[src/rtl/mips_ctrl_pkg.sv]
// Shared encodings for the multicycle MIPS control path: state codes, opcodes,
// and the ALUOp / ALUSrcB / PCSource select values used by datapath and ALU control.
package mips_ctrl_pkg;

  typedef enum logic [3:0] {
    S_FETCH  = 4'd0,
    S_DECODE = 4'd1,
    S_MEMADR = 4'd2,
    S_MEMRD  = 4'd3,
    S_MEMWB  = 4'd4,
    S_MEMWR  = 4'd5,
    S_EXEC   = 4'd6,
    S_ALUWB  = 4'd7,
    S_BRANCH = 4'd8,
    S_JUMP   = 4'd9,
    S_ADDIEX = 4'd10,
    S_ADDIWB = 4'd11,
    S_ERROR  = 4'd12
  } state_e;

  localparam logic [5:0] OP_RTYPE = 6'b000000;
  localparam logic [5:0] OP_LW    = 6'b100011;
  localparam logic [5:0] OP_SW    = 6'b101011;
  localparam logic [5:0] OP_BEQ   = 6'b000100;
  localparam logic [5:0] OP_J     = 6'b000010;
  localparam logic [5:0] OP_ADDI  = 6'b001000;

  localparam logic [1:0] ALUOP_ADD   = 2'b00;
  localparam logic [1:0] ALUOP_SUB   = 2'b01;
  localparam logic [1:0] ALUOP_FUNCT = 2'b10;

  localparam logic [2:0] SRCB_B      = 3'b000;
  localparam logic [2:0] SRCB_FOUR   = 3'b001;
  localparam logic [2:0] SRCB_IMM    = 3'b010;
  localparam logic [2:0] SRCB_IMM_SH = 3'b011;

  localparam logic [1:0] PCSRC_ALU    = 2'b00;
  localparam logic [1:0] PCSRC_TARGET = 2'b01;
  localparam logic [1:0] PCSRC_JUMP   = 2'b10;

endpackage

[src/rtl/multicycle_control.sv]
// Moore control FSM for a multicycle MIPS datapath, with a wait counter that
// stretches instruction fetch and data reads over MEM_WAIT extra memory cycles.
module multicycle_control
  import mips_ctrl_pkg::*;
#(
  parameter int unsigned MEM_WAIT = 1
) (
  input  logic       clk,
  input  logic       reset,
  input  logic [5:0] opCode,
  output logic       PCWriteCond,
  output logic       PCWrite,
  output logic       IorD,
  output logic       MemRead,
  output logic       MemWrite,
  output logic       MemtoReg,
  output logic       IRWrite,
  output logic       ALUSrcA,
  output logic       RegWrite,
  output logic       RegDst,
  output logic [1:0] PCSource,
  output logic [1:0] ALUOp,
  output logic [2:0] ALUSrcB,
  output logic [3:0] state_o,
  output logic       err
);

  localparam logic [2:0] WAIT_LAST = 3'(MEM_WAIT);

  state_e     state_q, state_d;
  logic [2:0] cnt_q, cnt_d;
  logic       wait_done;

  assign wait_done = (cnt_q == WAIT_LAST);

  always_ff @(posedge clk) begin
    if (reset) begin
      state_q <= S_FETCH;
      cnt_q   <= 3'd0;
    end else begin
      state_q <= state_d;
      cnt_q   <= cnt_d;
    end
  end

  always_comb begin
    state_d = state_q;
    cnt_d   = cnt_q;
    case (state_q)
      S_FETCH:  if (wait_done) state_d = S_DECODE;
      S_DECODE: begin
        case (opCode)
          OP_LW, OP_SW: state_d = S_MEMADR;
          OP_RTYPE:     state_d = S_EXEC;
          OP_BEQ:       state_d = S_BRANCH;
          OP_J:         state_d = S_JUMP;
          OP_ADDI:      state_d = S_ADDIEX;
          default:      state_d = S_ERROR;
        endcase
      end
      S_MEMADR: state_d = (opCode == OP_LW) ? S_MEMRD : S_MEMWR;
      S_MEMRD:  if (wait_done) state_d = S_MEMWB;
      S_EXEC:   state_d = S_ALUWB;
      S_ADDIEX: state_d = S_ADDIWB;
      S_ERROR:  state_d = S_ERROR;
      S_MEMWB, S_MEMWR, S_ALUWB, S_BRANCH, S_JUMP, S_ADDIWB: state_d = S_FETCH;
      default:  state_d = S_FETCH;
    endcase
    // Counter restarts on entry to a memory-wait state and saturates rather than wrapping.
    if ((state_d == S_FETCH || state_d == S_MEMRD) && state_d != state_q)
      cnt_d = 3'd0;
    else if ((state_q == S_FETCH || state_q == S_MEMRD) && cnt_q != 3'd7)
      cnt_d = cnt_q + 3'd1;
  end

  always_comb begin
    PCWriteCond = 1'b0;
    PCWrite     = 1'b0;
    IorD        = 1'b0;
    MemRead     = 1'b0;
    MemWrite    = 1'b0;
    MemtoReg    = 1'b0;
    IRWrite     = 1'b0;
    ALUSrcA     = 1'b0;
    RegWrite    = 1'b0;
    RegDst      = 1'b0;
    PCSource    = PCSRC_ALU;
    ALUOp       = ALUOP_ADD;
    ALUSrcB     = SRCB_B;
    err         = 1'b0;
    case (state_q)
      S_FETCH: begin
        MemRead = 1'b1;
        // Instruction latch and PC increment happen once, on the last wait cycle.
        if (wait_done) begin
          IRWrite = 1'b1;
          ALUSrcB = SRCB_FOUR;
          PCWrite = 1'b1;
        end
      end
      S_DECODE: ALUSrcB = SRCB_IMM_SH;
      S_MEMADR: begin
        ALUSrcA = 1'b1;
        ALUSrcB = SRCB_IMM;
      end
      S_MEMRD: begin
        MemRead = 1'b1;
        IorD    = 1'b1;
      end
      S_MEMWB: begin
        RegWrite = 1'b1;
        MemtoReg = 1'b1;
      end
      S_MEMWR: begin
        MemWrite = 1'b1;
        IorD     = 1'b1;
      end
      S_EXEC: begin
        ALUSrcA = 1'b1;
        ALUOp   = ALUOP_FUNCT;
      end
      S_ALUWB: begin
        RegWrite = 1'b1;
        RegDst   = 1'b1;
      end
      S_BRANCH: begin
        ALUSrcA     = 1'b1;
        ALUOp       = ALUOP_SUB;
        PCWriteCond = 1'b1;
        PCSource    = PCSRC_TARGET;
      end
      S_JUMP: begin
        PCWrite  = 1'b1;
        PCSource = PCSRC_JUMP;
      end
      S_ADDIEX: begin
        ALUSrcA = 1'b1;
        ALUSrcB = SRCB_IMM;
      end
      S_ADDIWB: RegWrite = 1'b1;
      S_ERROR:  err = 1'b1;
      default: ;
    endcase
  end

  assign state_o = state_q;

endmodule
[config.mk]
export PLATFORM = asap7
export DESIGN_NAME = multicycle_control
export DESIGN_NICKNAME = d
export VERILOG_FILES = /design/src/rtl/mips_ctrl_pkg.sv /design/src/rtl/multicycle_control.sv
export SDC_FILE = /design/constraint.sdc
export NUM_CORES = 1
export LEC_CHECK = 0
export ABC_CLOCK_PERIOD_IN_PS = 955
export BUFFER_PORTS_ARGS = -buffer_cell BUFx2_ASAP7_75t_R
export CAP_MARGIN = 20
export CORE_MARGIN = 2.5
export CORE_UTILIZATION = 43
export CORNER = WC
export DETAILED_ROUTE_END_ITERATION = 8
export HOLD_SLACK_MARGIN = 10.0
export PLACE_DENSITY = 0.79
export SKIP_LAST_GASP = 1
export SYNTH_ARGS = -nofsm -noshare
export SYNTH_HDL_FRONTEND = slang
export SYNTH_SLANG_ARGS = --single-unit
export TNS_END_PERCENT = 100
[constraint.sdc]
# times in ps, capacitances in fF
create_clock -name clk -period 955 [get_ports clk]
set_clock_uncertainty 20 [all_clocks]
set_input_delay 95.5 -clock clk [delete_from_list [all_inputs] [get_ports clk]]
set_output_delay 95.5 -clock clk [all_outputs]
set_load 0.5 [all_outputs]
Word-level counts from Yosys, hierarchy flattened
Index checks and enable logic that the tools add are counted.
{"block": "word_totals", "ff_bits": 7, "inputBits": 8, "out_inout_bits": 22, "wordCells": 59}
{"block": "op_classes", "n_addsub": 1, "n_eq_ne": 21, "muxes": 21, "reduce_logical": 14}
{"operator": "$pmux 4 s7", "count": 1}
{"operator": "$eq 4x4->1 const B", "count": 5}
{"operator": "$pmux 4 s5", "count": 1}
{"operator": "$eq 4x3->1 const B", "count": 4}
{"operator": "$eq 4x2->1 const B", "count": 3}
{"operator": "$eq 6x6->1 const B", "count": 2}
{"operator": "$mux 1", "count": 12}
{"operator": "$reduce_or 2->1", "count": 5}
{"operator": "$logic_not 4->1", "count": 2}
{"operator": "$mux 4", "count": 2}
{"operator": "$pmux 2 s2", "count": 2}
{"operator": "$eq 6x2->1 const B", "count": 1}
{"operator": "$eq 6x3->1 const B", "count": 1}
{"operator": "$eq 6x4->1 const B", "count": 1}
{"operator": "$logic_not 6->1", "count": 1}
{"operator": "$pmux 2 s3", "count": 1}
{"operator": "$eq 4x1->1 const B", "count": 1}
{"operator": "$ne 4x4->1", "count": 1}
{"operator": "$reduce_or 4->1", "count": 1}
{"operator": "$add 3x1->3 const B", "count": 1}
{"operator": "$eq 3x1->1 const B", "count": 1}
{"operator": "$mux 3", "count": 1}
{"operator": "$ne 3x3->1 const B", "count": 1}
{"operator": "$reduce_or 3->1", "count": 1}
{"operator": "3 further kinds", "count": 5}

Longest topological paths before layout
Gate-level depths: netlist (run 1).
{"block": "depth", "ltp_word": 8, "depth_mapped": 8, "ltp_nobuf": 6}

Worst setup path before layout (run 1)
OpenSTA, ideal clock, no wires.
{"block": "synth_path", "path_kind": "reg2reg", "from": "reg cnt_q[1]", "to": "reg cnt_q[0]", "setup_ps": 29.9, "arrival_time_ps": 382.1, "t_required_ps": 905.1, "slack_ps": 523.1, "path_stages_with_launch": 7, "path_buffers": 0, "period_less_slack_ps": 431.9, "cell_sequence": "DFFHQNx1 -> INVx1 -> OR3x1 -> OR5x1 -> OA211x2 -> OA222x2 -> AOI211x1"}
{"block": "synth_between", "elab_chain_cells": 7, "elab_cells_between_ends": 12, "classes_between": "eq/ne: 4; mux: 3; reduce/logical: 5"}
{"item": "start, declared", "line_no": "multicycle_control.sv:31", "source": "logic [2:0] cnt_q, cnt_d;"}
{"item": "start signal, assigned", "line_no": "multicycle_control.sv:42", "source": "cnt_q <= cnt_d;"}
{"item": "$eq 3x1->1", "line_no": "multicycle_control.sv:34", "source": "assign wait_done = (cnt_q == WAIT_LAST);"}
{"item": "$mux 4 (on tied branches)", "line_no": "multicycle_control.sv:62, multicycle_control.sv:50"}
{"item": "$pmux 4 s7", "line_no": "multicycle_control.sv:49", "source": "case (state_q)"}
{"item": "$eq 4x2->1 or $logic_not 4->1 (tied branches)", "line_no": "multicycle_control.sv:70", "source": "if ((state_d == S_FETCH || state_d == S_MEMRD) && state_d != state_q)"}
{"item": "$logic_or 1x1->1", "line_no": "multicycle_control.sv:70"}
{"item": "$logic_and 1x1->1", "line_no": "multicycle_control.sv:70"}
{"item": "$reduce_or 2->1 (no source line)"}
Parallel ways exist; a longest one is shown, timed or not.
A chain may end at the register's enable or synchronous reset.

Worst setup path after layout (run 1)
{"block": "layout_path", "from": "reg state_q[3], in the netlist state_o[3]", "to": "out ALUSrcB[0]"}
{"block": "layout_between", "elab_chain_cells": 3, "elab_cells_between_ends": 6, "classes_between": "eq/ne: 3; mux: 1; reduce/logical: 2"}
{"item": "start, declared", "line_no": "multicycle_control.sv:30", "source": "state_e state_q, state_d;"}
{"item": "start signal, assigned", "line_no": "multicycle_control.sv:41", "source": "state_q <= state_d;"}
{"item": "$eq 4x4->1 or $eq 4x2->1 (tied branches)", "line_no": "multicycle_control.sv:91", "source": "case (state_q)"}
{"item": "$reduce_or 2->1 (no source line)"}
{"item": "$pmux 2 s3 (*)", "line_no": "multicycle_control.sv:91"}
{"item": "end, declared", "line_no": "multicycle_control.sv:23", "source": "output logic [2:0] ALUSrcB,"}
Mark *: on every way between the ends. The rest lies on a longest branch, timed or not.

==> results.sh, run 1 <==
export IMPL_required_ps=840
export IMPL_synth_compound_area_frac=0.2698
export IMPL_syn_area_per_cell_sq_um=0.1076
export IMPL_cts_tree="done"
export IMPL_placed_cell_area_sq_um=13.76
export IMPL_power_density_nw_per_um2=3248
export IMPL_clock_sinks=7
export IMPL_cts_buffer_depth=2
export IMPL_drtPass1Iterations=3
export IMPL_tightest_slew_ps=184.3
export IMPL_m3_length_um=113
export IMPL_clock_latency_ps=54
export IMPL_netlist_instances=108
export IMPL_grt_pass1_vias=945
export IMPL_ctsHtreeMaxLevel=1
export IMPL_synth_top_area_frac=0.1757
export IMPL_synthSimpleGateAreaFrac=0.3814
export IMPL_dieArea_sq_um=104.0
export IMPL_dp_hpwl_um=237.9
export IMPL_syn_to_final_growth_pct=20.96
export IMPL_yosys_warnings=1
export IMPL_drt_m2_wl_um=115
export IMPL_hold_path_class="in -> reg"
export IMPL_fmax_ghz=1.869
export IMPL_power_leakage_uw=0.1942
export IMPL_cts_root_buf="BUFx2"
export IMPL_crit_type="reg -> out"
export IMPL_drtIter0Drc=12
export IMPL_slew_viol_final=0
export IMPL_r2r_cells=6
export IMPL_critPathCaptureType="output port"
export IMPL_port_buffers=28
export IMPL_ios=30
export IMPL_syn_num_nets=116
export IMPL_core_sq_um=24.93
export IMPL_gp_congestion=0.4613
export IMPL_yosys_area_share_xor_xnor=0.02760
export IMPL_row_count=18
export IMPL_cp_start_kind="flip-flop"
export IMPL_track_usage=0.03193
export IMPL_critPathLaunch="state_o[3]$_SDFF_PP0_"
export IMPL_pwr_share_comb=0.571
export IMPL_synth_area_leader_cell="DFFHQNx1"
export IMPL_p_sw_frac=0.3949
export IMPL_setup_viol=0
export IMPL_synth_area_leaders="DFFHQNx1 (18%), AND2x2 (6.0%), BUFx2 (5.6%)"
export IMPL_switchingPower_uw=18.03
export IMPL_cts_buffers=3
export IMPL_synth_seq_area_share=0.1757
export IMPL_maxCapViolations=0
export IMPL_nets=138
export IMPL_die_w_um=10.20
export IMPL_rr_startpoint="state_o[3]$_SDFF_PP0_"
export IMPL_post_route_period_util=0.5602
export IMPL_gr_total_overflow=0
export IMPL_antenna_cells=0
export IMPL_fin_crit_ps=535.0
export IMPL_wl_m4_um=42
export IMPL_stdcell_area_sq_um=14.06
export IMPL_rsz0062_at_grt="no"
export IMPL_holdWs_ps=49.12
export IMPL_irDropWorstVdd_mv=2.291
export IMPL_hold_buffers=0
export IMPL_clkPwrFrac=0.124
export IMPL_min_path_cells=2
export IMPL_rrSetupSlack_ps=450
export IMPL_tns_ps=0
export IMPL_seqPwrFrac=0.306
export IMPL_max_slew_margin_rel=0.4240
export IMPL_synth_seq_cells=7
export IMPL_grt_pass1_wl_um=440
export IMPL_finalHoldViolCount=0
export IMPL_yosys_area_share_adder=0
export IMPL_endpoint="ALUSrcB[0]"
export IMPL_drt_total_wl_um=278
export IMPL_crit_fanout=16
export IMPL_clk_pin_slew_ps=22
export IMPL_cts_setup_buffers=0
export IMPL_antenna_left=0
export IMPL_viasPerCell=6.042
export IMPL_worstPathArrival_ps=419
export IMPL_ys_types=30
export IMPL_grt_max_degree=17
export IMPL_post_cts_resize_count=0
export IMPL_r2r_end="cnt_q[1]$_SDFFE_PP0P_"
export IMPL_wl_per_cell_um=1.685
export IMPL_drive_gt1_frac=0.4496
export IMPL_vias=997
export IMPL_mostFrequentLayoutCells="BUFx2 (32), INVx1 (12), AND2x2 (8)"
export IMPL_drc=0
export IMPL_internal_power_uw=27.43
export IMPL_fp_dieH_um=10.20
export IMPL_synth_comb_area_leader="simple AND/OR/NAND/NOR gates"
export IMPL_final_common_cell="BUFx2"
export IMPL_synthesis_area_sq_um=11.62
export IMPL_status="completed"
export IMPL_start_util=0.4661
-- cells in the mapped netlist --
cell type and instances:
OA222x2 1, OA33x2 1, OR3x1 5, AOI21x1 4
OR4x1 2, BUFx2 9, AND4x1 6, OR2x2 2
INVx1 12, XNOR2x2 1, AND4x2 1, AO21x1 7
AND5x1 3, XOR2x2 1, OA211x2 5, NOR2x1 6
OA21x2 3, OAI21x1 1, INVx2 3, BUFx6f 2
AND3x1 7, OR5x1 1, DFFHQNx1 7, NAND3x1 1
TIELOx1 1, AOI211x1 3, AOI221x1 1, NAND2x1 3
NOR3x1 1, AND2x2 8
-- metrics by stage --
| step | utilization | instances | setup WS [ps] | power [uW] |
|---|---|---|---|---|
| 4_1_cts | 0.5637 | 165 | 421.1 | 46.10 |
| 6_report | 0.5637 | 165 | 420.0 | 45.65 |
| 3_3_place_gp | 0.5520 | 161 | 459.9 | 40.21 |
| 2_1_floorplan | - | 108 | 523.1 | 35.77 |
| 5_1_grt | 0.5637 | 165 | 402.1 | 47.99 |
| 3_5_place_dp | 0.5520 | 161 | 452.8 | 40.56 |
-- registers in the layout (all words and copies together) (netlist names) --
name     cells
state_o      4
cnt_q        3
-- worst max-delay path, stage by stage, from the launching register on --
cell and delay (ps):
DFFHQNx1 154, AND4x1 81, AND4x1 66, OR2x2 39, BUFx2 25
-- routing by layer --
metal  part of all wire  GRT usage
M2                 0.41    0.07028
M5                0.022   0.008461
M6                    0          0
M4                 0.15    0.02311
M7                    0          0
M3                 0.41    0.05495
-- worst min-delay path by stage --
stage / from / end / slack [ps]
finish: reset / state_o[1]$_SDFF_PP0_ / 49
CTS: reset / state_o[1]$_SDFF_PP0_ / 48
global placement: cnt_q[0]$_SDFFE_PP0P_ / cnt_q[0]$_SDFFE_PP0P_ / 70
detailed placement: cnt_q[0]$_SDFFE_PP0P_ / cnt_q[0]$_SDFFE_PP0P_ / 72
global route: reset / state_o[2]$_SDFF_PP0_ / 48
floorplan: cnt_q[0]$_SDFFE_PP0P_ / cnt_q[0]$_SDFFE_PP0P_ / 67
-- power by group through the flow --
stage | clock network (uW) | logic (uW) | registers (uW)
6_report | 5.64 | 26.1 | 14.0
4_1_cts | 5.71 | 26.5 | 13.9
2_1_floorplan | 0 | 23.6 | 12.2
3_3_place_gp | 0 | 26.2 | 14.0
5_1_grt | 6.08 | 27.7 | 14.2
3_5_place_dp | 0 | 26.4 | 14.2
-- cell type report --
type                       count  area, sq um
tap                           36        1.050
inverter                      15       0.6998
multi-input combinational     74        7.888
clock buffer                   4       0.2916
fill                         140        10.88
tie                            1      0.04374
timing repair buffer          28        2.041
sequential                     7        2.041
-- kinds of logic after synthesis --
logic type,after synthesis
and+or+nand+nor,46
AOI/OAI and AO/OA,26
buffers and inverters,26
DFF,7
xor gates and xnor gates,2
other,1
(Power assumes the default switching activity.)
==> run 2, diff against run 1 <==
- ABC_CLOCK_PERIOD_IN_PS: 955 -> 480
- PLACE_DENSITY: 0.79 -> 0.82
- clock period: 955 -> 480 ps (I/O delays scaled with it)
==> run 2 against run 1 <==
Count of clock-buffer cells in the layout is the same. Via count rose by 6.8%. Combinational power is 130% higher. Cell count increased by 4.8%. Sequential share of layout area is 0.58 points lower. Worst setup slack got worse by 390 ps. Core utilization grew 2.3 points. Flip-flop and latch count unchanged. Sequential power is 69% higher. Largest cell class unchanged. Largest power group unchanged. Critical path depth up 2. Global-route usage grew 0.14 points. First-iteration DRC count grew 33%.
==> results.sh, run 2 (synthesis gave the netlist of run 1 again) <==
export IMPL_grt_max_degree=14
export IMPL_start_util=0.4661
export IMPL_drc=0
export IMPL_drive_gt1_frac=0.4818
export IMPL_fp_dieH_um=10.20
export IMPL_gp_congestion=0.4740
export IMPL_cp_slowest_cell="DFFHQNx1"
export IMPL_worstPathArrival_ps=464
export IMPL_r2r_cells=6
export IMPL_port_buffers=28
export IMPL_critPathCaptureType="flip-flop"
export IMPL_holdWs_ps=26.62
export IMPL_ios=30
export IMPL_track_usage=0.03336
export IMPL_m3_length_um=125
export IMPL_largest_reg_flops=4
export IMPL_path_buf_inv=1
export IMPL_drtIter0Drc=16
export IMPL_vias=1065
export IMPL_fin_crit_ps=454.7
export IMPL_gr_total_overflow=0
export IMPL_rrSetupSlack_ps=25
export IMPL_post_route_period_util=0.9474
export IMPL_ctsHtreeMaxLevel=1
export IMPL_viasPerCell=6.156
export IMPL_cts_setup_buffers=0
export IMPL_antenna_cells=0
export IMPL_maxCapViolations=0
export IMPL_place_ws_ps=29.61
export IMPL_crit_chain="BUFx2, OR3x1, OA211x2, OA211x2, OA222x2, AOI211x1"
export IMPL_cts_buffer_depth=2
export IMPL_rsz0062_at_grt="no"
export IMPL_crit_top_cell="OA211x2"
export IMPL_max_slew_margin_rel=0.7227
export IMPL_rr_startpoint="state_o[3]$_SDFF_PP0_"
export IMPL_critPathLaunch="state_o[3]$_SDFF_PP0_"
export IMPL_irDropWorstVdd_mv=3.873
export IMPL_grt_pass1_wl_um=464
export IMPL_clock_latency_ps=53
export IMPL_row_count=18
export IMPL_wl_m4_um=38
export IMPL_fmax_ghz=2.199
export IMPL_clock_sinks=7
export IMPL_layout_setup_ws_ps=25.27
export IMPL_cpPeakStageDelay_ps=110
export IMPL_dp_hpwl_um=257.9
export IMPL_crit_type="reg -> reg"
export IMPL_setup_viol=0
export IMPL_fill_cells=145
export IMPL_core_sq_um=24.93
export IMPL_drtPass1Iterations=3
export IMPL_antenna_left=0
export IMPL_status="completed"
export IMPL_cts_root_buf="BUFx2"
export IMPL_hold_buffers=1
export IMPL_cts_tree="done"
export IMPL_syn_to_final_growth_pct=25.98
export IMPL_crit_fanout=7
export IMPL_dieArea_sq_um=104.0
export IMPL_power_leakage_uw=0.2049
export IMPL_slew_viol_final=0
export IMPL_clk_pin_slew_ps=23
export IMPL_power_density_nw_per_um2=6407
export IMPL_tns_ps=0
export IMPL_cp_start_kind="flip-flop"
export IMPL_hold_path_class="in -> reg"
export IMPL_cts_buffers=3
export IMPL_tightest_slew_ps=88.72
export IMPL_r2r_end="cnt_q[1]$_SDFFE_PP0P_"
export IMPL_nets=146
export IMPL_final_common_cell="BUFx2"
export IMPL_drt_total_wl_um=293
export IMPL_drt_m2_wl_um=124
export IMPL_endpoint="cnt_q[1]$_SDFFE_PP0P_"
export IMPL_mostFrequentLayoutCells="BUFx2 (40), INVx1 (12), AND2x2 (8)"
export IMPL_finalHoldViolCount=0
export IMPL_wl_per_cell_um=1.694
export IMPL_cp_num_cells=6
export IMPL_grt_pass1_vias=1003
export IMPL_post_cts_resize_count=0
export IMPL_required_ps=489
export IMPL_path_delay_family="compound AO/OA/AOI/OAI gates"
export IMPL_die_w_um=10.20
==> run 2: changes by cell type in the layout (fill, tap and decap cells not counted) <==
cell / delta
BUFx2: +8
==> run 2: worst min-delay path: stages <==
cell and delay, ps:
BUFx2 19, BUFx2 35, AOI21x1 17
==> run 2: report_power, final <==
| group | internal (uW) | leakage (uW) | switching [uW] |
|---|---|---|---|
| logic | 29.8 | 0.183 | 29.0 |
| clock network | 6.51 | 0.00377 | 4.58 |
| registers | 20.4 | 0.0185 | 3.34 |
| total | 56.6 | 0.205 | 37.0 |
==> run 2: routing by layer <==
layer	share of wire	vias up	global-route usage
M1	-	439	-
M2	0.42	559	0.07433
M3	0.43	60	0.06336
M4	0.13	7	0.01594
M5	0.014	0	0.008058
M6	0	0	0
M7	0	-	0
==> run 2: how the worst min path moves through the flow <==
stage	start	to	slack [ps]	cells after the start
after floorplan	reset	state_o[2]$_SDFF_PP0_	58	2
after global placement	reset	state_o[2]$_SDFF_PP0_	61	2
after detailed placement	reset	state_o[2]$_SDFF_PP0_	64	2
after CTS	reset	state_o[2]$_SDFF_PP0_	26	3
after global routing	reset	state_o[2]$_SDFF_PP0_	27	3
final	reset	state_o[2]$_SDFF_PP0_	27	3
==> run 2: final cells by class <==
type                       count  area (sq um)  share of cell area
tie                            1       0.04374            0.002988
tap                           36         1.050             0.07171
sequential                     7         2.041              0.1394
clock buffer                   4        0.2916             0.01992
multi-input combinational     74         7.888              0.5388
timing repair buffer          36         2.624              0.1793
inverter                      15        0.6998             0.04781
==> run 2: per-stage QoR <==
stage | util | total power (uW) | instance area, sq um | instances
final | 0.5871 | 93.78 | 14.64 | 173
after global routing | 0.5871 | 98.49 | 14.64 | 173
after CTS | 0.5871 | 94.78 | 14.64 | 173
after detailed placement | 0.5725 | 83.76 | 14.27 | 168
after global placement | 0.5725 | 82.45 | 14.27 | 168
after floorplan | - | 71.00 | 11.62 | 108
==> run 3, diff against run 2 <==
- ABC_CLOCK_PERIOD_IN_PS: 480 -> 490
- PLACE_DENSITY: 0.82 -> 0.69
- clock period: 480 -> 490 ps (I/O delays scaled with it)
==> run 3 against run 2 <==
First-iteration DRC count grew 19%. Via count fell by 3.3%. Register-to-register slack better by 7 ps. Routed wire length up 0.34%. Combinational power is 2% lower. Clock power hardly changed. Fmax down 0.58%. Global-route usage increased by 0.18 points. Cell count unchanged. Largest cell class unchanged. Highest routed layer unchanged.
==> results.sh, run 3 (synthesis gave the netlist of run 1 again) <==
export IMPL_cts_root_buf="BUFx2"
export IMPL_start_util=0.4661
export IMPL_core_sq_um=24.93
export IMPL_fmax_ghz=2.186
export IMPL_max_slew_margin_rel=0.7245
export IMPL_wl_per_cell_um=1.699
export IMPL_power_density_nw_per_um2=6272
export IMPL_critPathCaptureType="flip-flop"
export IMPL_cts_buffer_depth=2
export IMPL_crit_fanout=7
export IMPL_clk_pin_slew_ps=22
export IMPL_setup_viol=0
export IMPL_crit_top_cell="OA211x2"
export IMPL_required_ps=500
export IMPL_post_cts_resize_count=0
export IMPL_cts_tree="done"
export IMPL_cp_slowest_cell="DFFHQNx1"
export IMPL_largest_reg_flops=4
export IMPL_slew_viol_final=0
export IMPL_rrSetupSlack_ps=33
export IMPL_irDropWorstVdd_mv=3.660
export IMPL_fin_crit_ps=457.4
export IMPL_power_leakage_uw=0.2060
export IMPL_drt_total_wl_um=294
export IMPL_finalHoldViolCount=0
export IMPL_cp_start_kind="flip-flop"
export IMPL_crit_chain="BUFx2, OR3x1, OA211x2, OA211x2, OA222x2, AOI211x1"
export IMPL_nets=146
export IMPL_grt_pass1_wl_um=474
export IMPL_ios=30
export IMPL_dp_hpwl_um=259.6
export IMPL_antenna_cells=0
export IMPL_syn_to_final_growth_pct=26.10
export IMPL_tns_ps=0
export IMPL_gr_total_overflow=0
export IMPL_mostFrequentLayoutCells="BUFx2 (39), INVx1 (12), AND2x2 (8)"
export IMPL_viasPerCell=5.954
export IMPL_fin_cells=173
export IMPL_port_buffers=28
export IMPL_cts_buffers=3
export IMPL_crit_type="reg -> reg"
export IMPL_rsz0062_at_grt="no"
export IMPL_drtIter0Drc=19
export IMPL_drive_gt1_frac=0.4818
export IMPL_fp_dieH_um=10.20
export IMPL_dieArea_sq_um=104.0
export IMPL_track_usage=0.03513
export IMPL_cts_setup_buffers=0
export IMPL_drc=0
export IMPL_row_count=18
export IMPL_tightest_slew_ps=88.15
export IMPL_drtPass1Iterations=3
export IMPL_status="completed"
export IMPL_hold_path_class="in -> reg"
export IMPL_grt_pass1_vias=982
export IMPL_final_common_cell="BUFx2"
export IMPL_die_w_um=10.20
export IMPL_gp_congestion=0.4727
export IMPL_cpPeakStageDelay_ps=109
export IMPL_clock_latency_ps=54
export IMPL_antenna_left=0
export IMPL_vias=1030
export IMPL_grt_max_degree=14
export IMPL_clock_sinks=7
export IMPL_placedCellCount=168
export IMPL_maxCapViolations=0
export IMPL_ctsHtreeMaxLevel=1
export IMPL_post_route_period_util=0.9334
export IMPL_worstPathArrival_ps=468
## run 3: final cells by class
| cell class | instances | area, sq um |
|---|---|---|
| flip-flops and latches | 7 | 2.041 |
| fillers | 171 | 10.28 |
| inverters | 15 | 0.6998 |
| multi-input cells | 74 | 7.888 |
| clock buffers | 4 | 0.2916 |
| repair buffers | 36 | 2.639 |
| tie cells | 1 | 0.04374 |
| well taps | 36 | 1.050 |
## run 3: worst max-delay path: cells and delay by family, from the launching register on
family	cells	cell delay (ps)
AOI/OAI and AO/OA	4	191
and+or+nand+nor	1	51
DFF	1	109
buffers and inverters	1	61
## run 3: final timing paths
check                              from  cells after the start               endpoint
setup / recovery  state_o[3]$_SDFF_PP0_                      6  cnt_q[0]$_SDFFE_PP0P_
hold / removal                    reset                      3  state_o[1]$_SDFF_PP0_
hold reg to reg   cnt_q[0]$_SDFFE_PP0P_                      1  cnt_q[0]$_SDFFE_PP0P_
setup reg to reg  state_o[3]$_SDFF_PP0_                      6  cnt_q[0]$_SDFFE_PP0P_
## run 3: power by group
group / switching (uW) / internal (uW) / total (uW)
sequential: 3.21 / 19.9 / 23.2
clock: 4.55 / 6.37 / 10.9
combinational: 28.2 / 29.4 / 57.8
## run 3: through the flow
| stage | hold WS [ps] | total power, uW | worst slack (ps) | utilization | cell area [sq um] |
|---|---|---|---|---|---|
| 4_1_cts | 26.14 | 93.08 | 34.64 | 0.5877 | 14.65 |
| 5_1_grt | 27.38 | 96.52 | 24.10 | 0.5877 | 14.65 |
| 3_3_place_gp | 63.14 | 81.59 | 39.34 | 0.5731 | 14.29 |
| 2_1_floorplan | 58.66 | 69.56 | 58.06 | - | 11.62 |
| 3_5_place_dp | 64.34 | 82.19 | 38.24 | 0.5731 | 14.29 |
| 6_report | 24.21 | 91.91 | 32.63 | 0.5877 | 14.65 |
## run 3: metal layers
layer | track usage | vias up | routed length (um)
M1 | - | 439 | -
M2 | 0.07226 | 530 | 112
M3 | 0.07027 | 50 | 144
M4 | 0.01594 | 11 | 28
M5 | 0.01168 | 0 | 8
M6 | 0 | 0 | 0
M7 | 0 | - | 0
## run 3: what timing repair did
action                                  CTS  global route
endpoints found under the setup margin    0             0
hold endpoints to repair                  3             0
hold buffers                              1             0
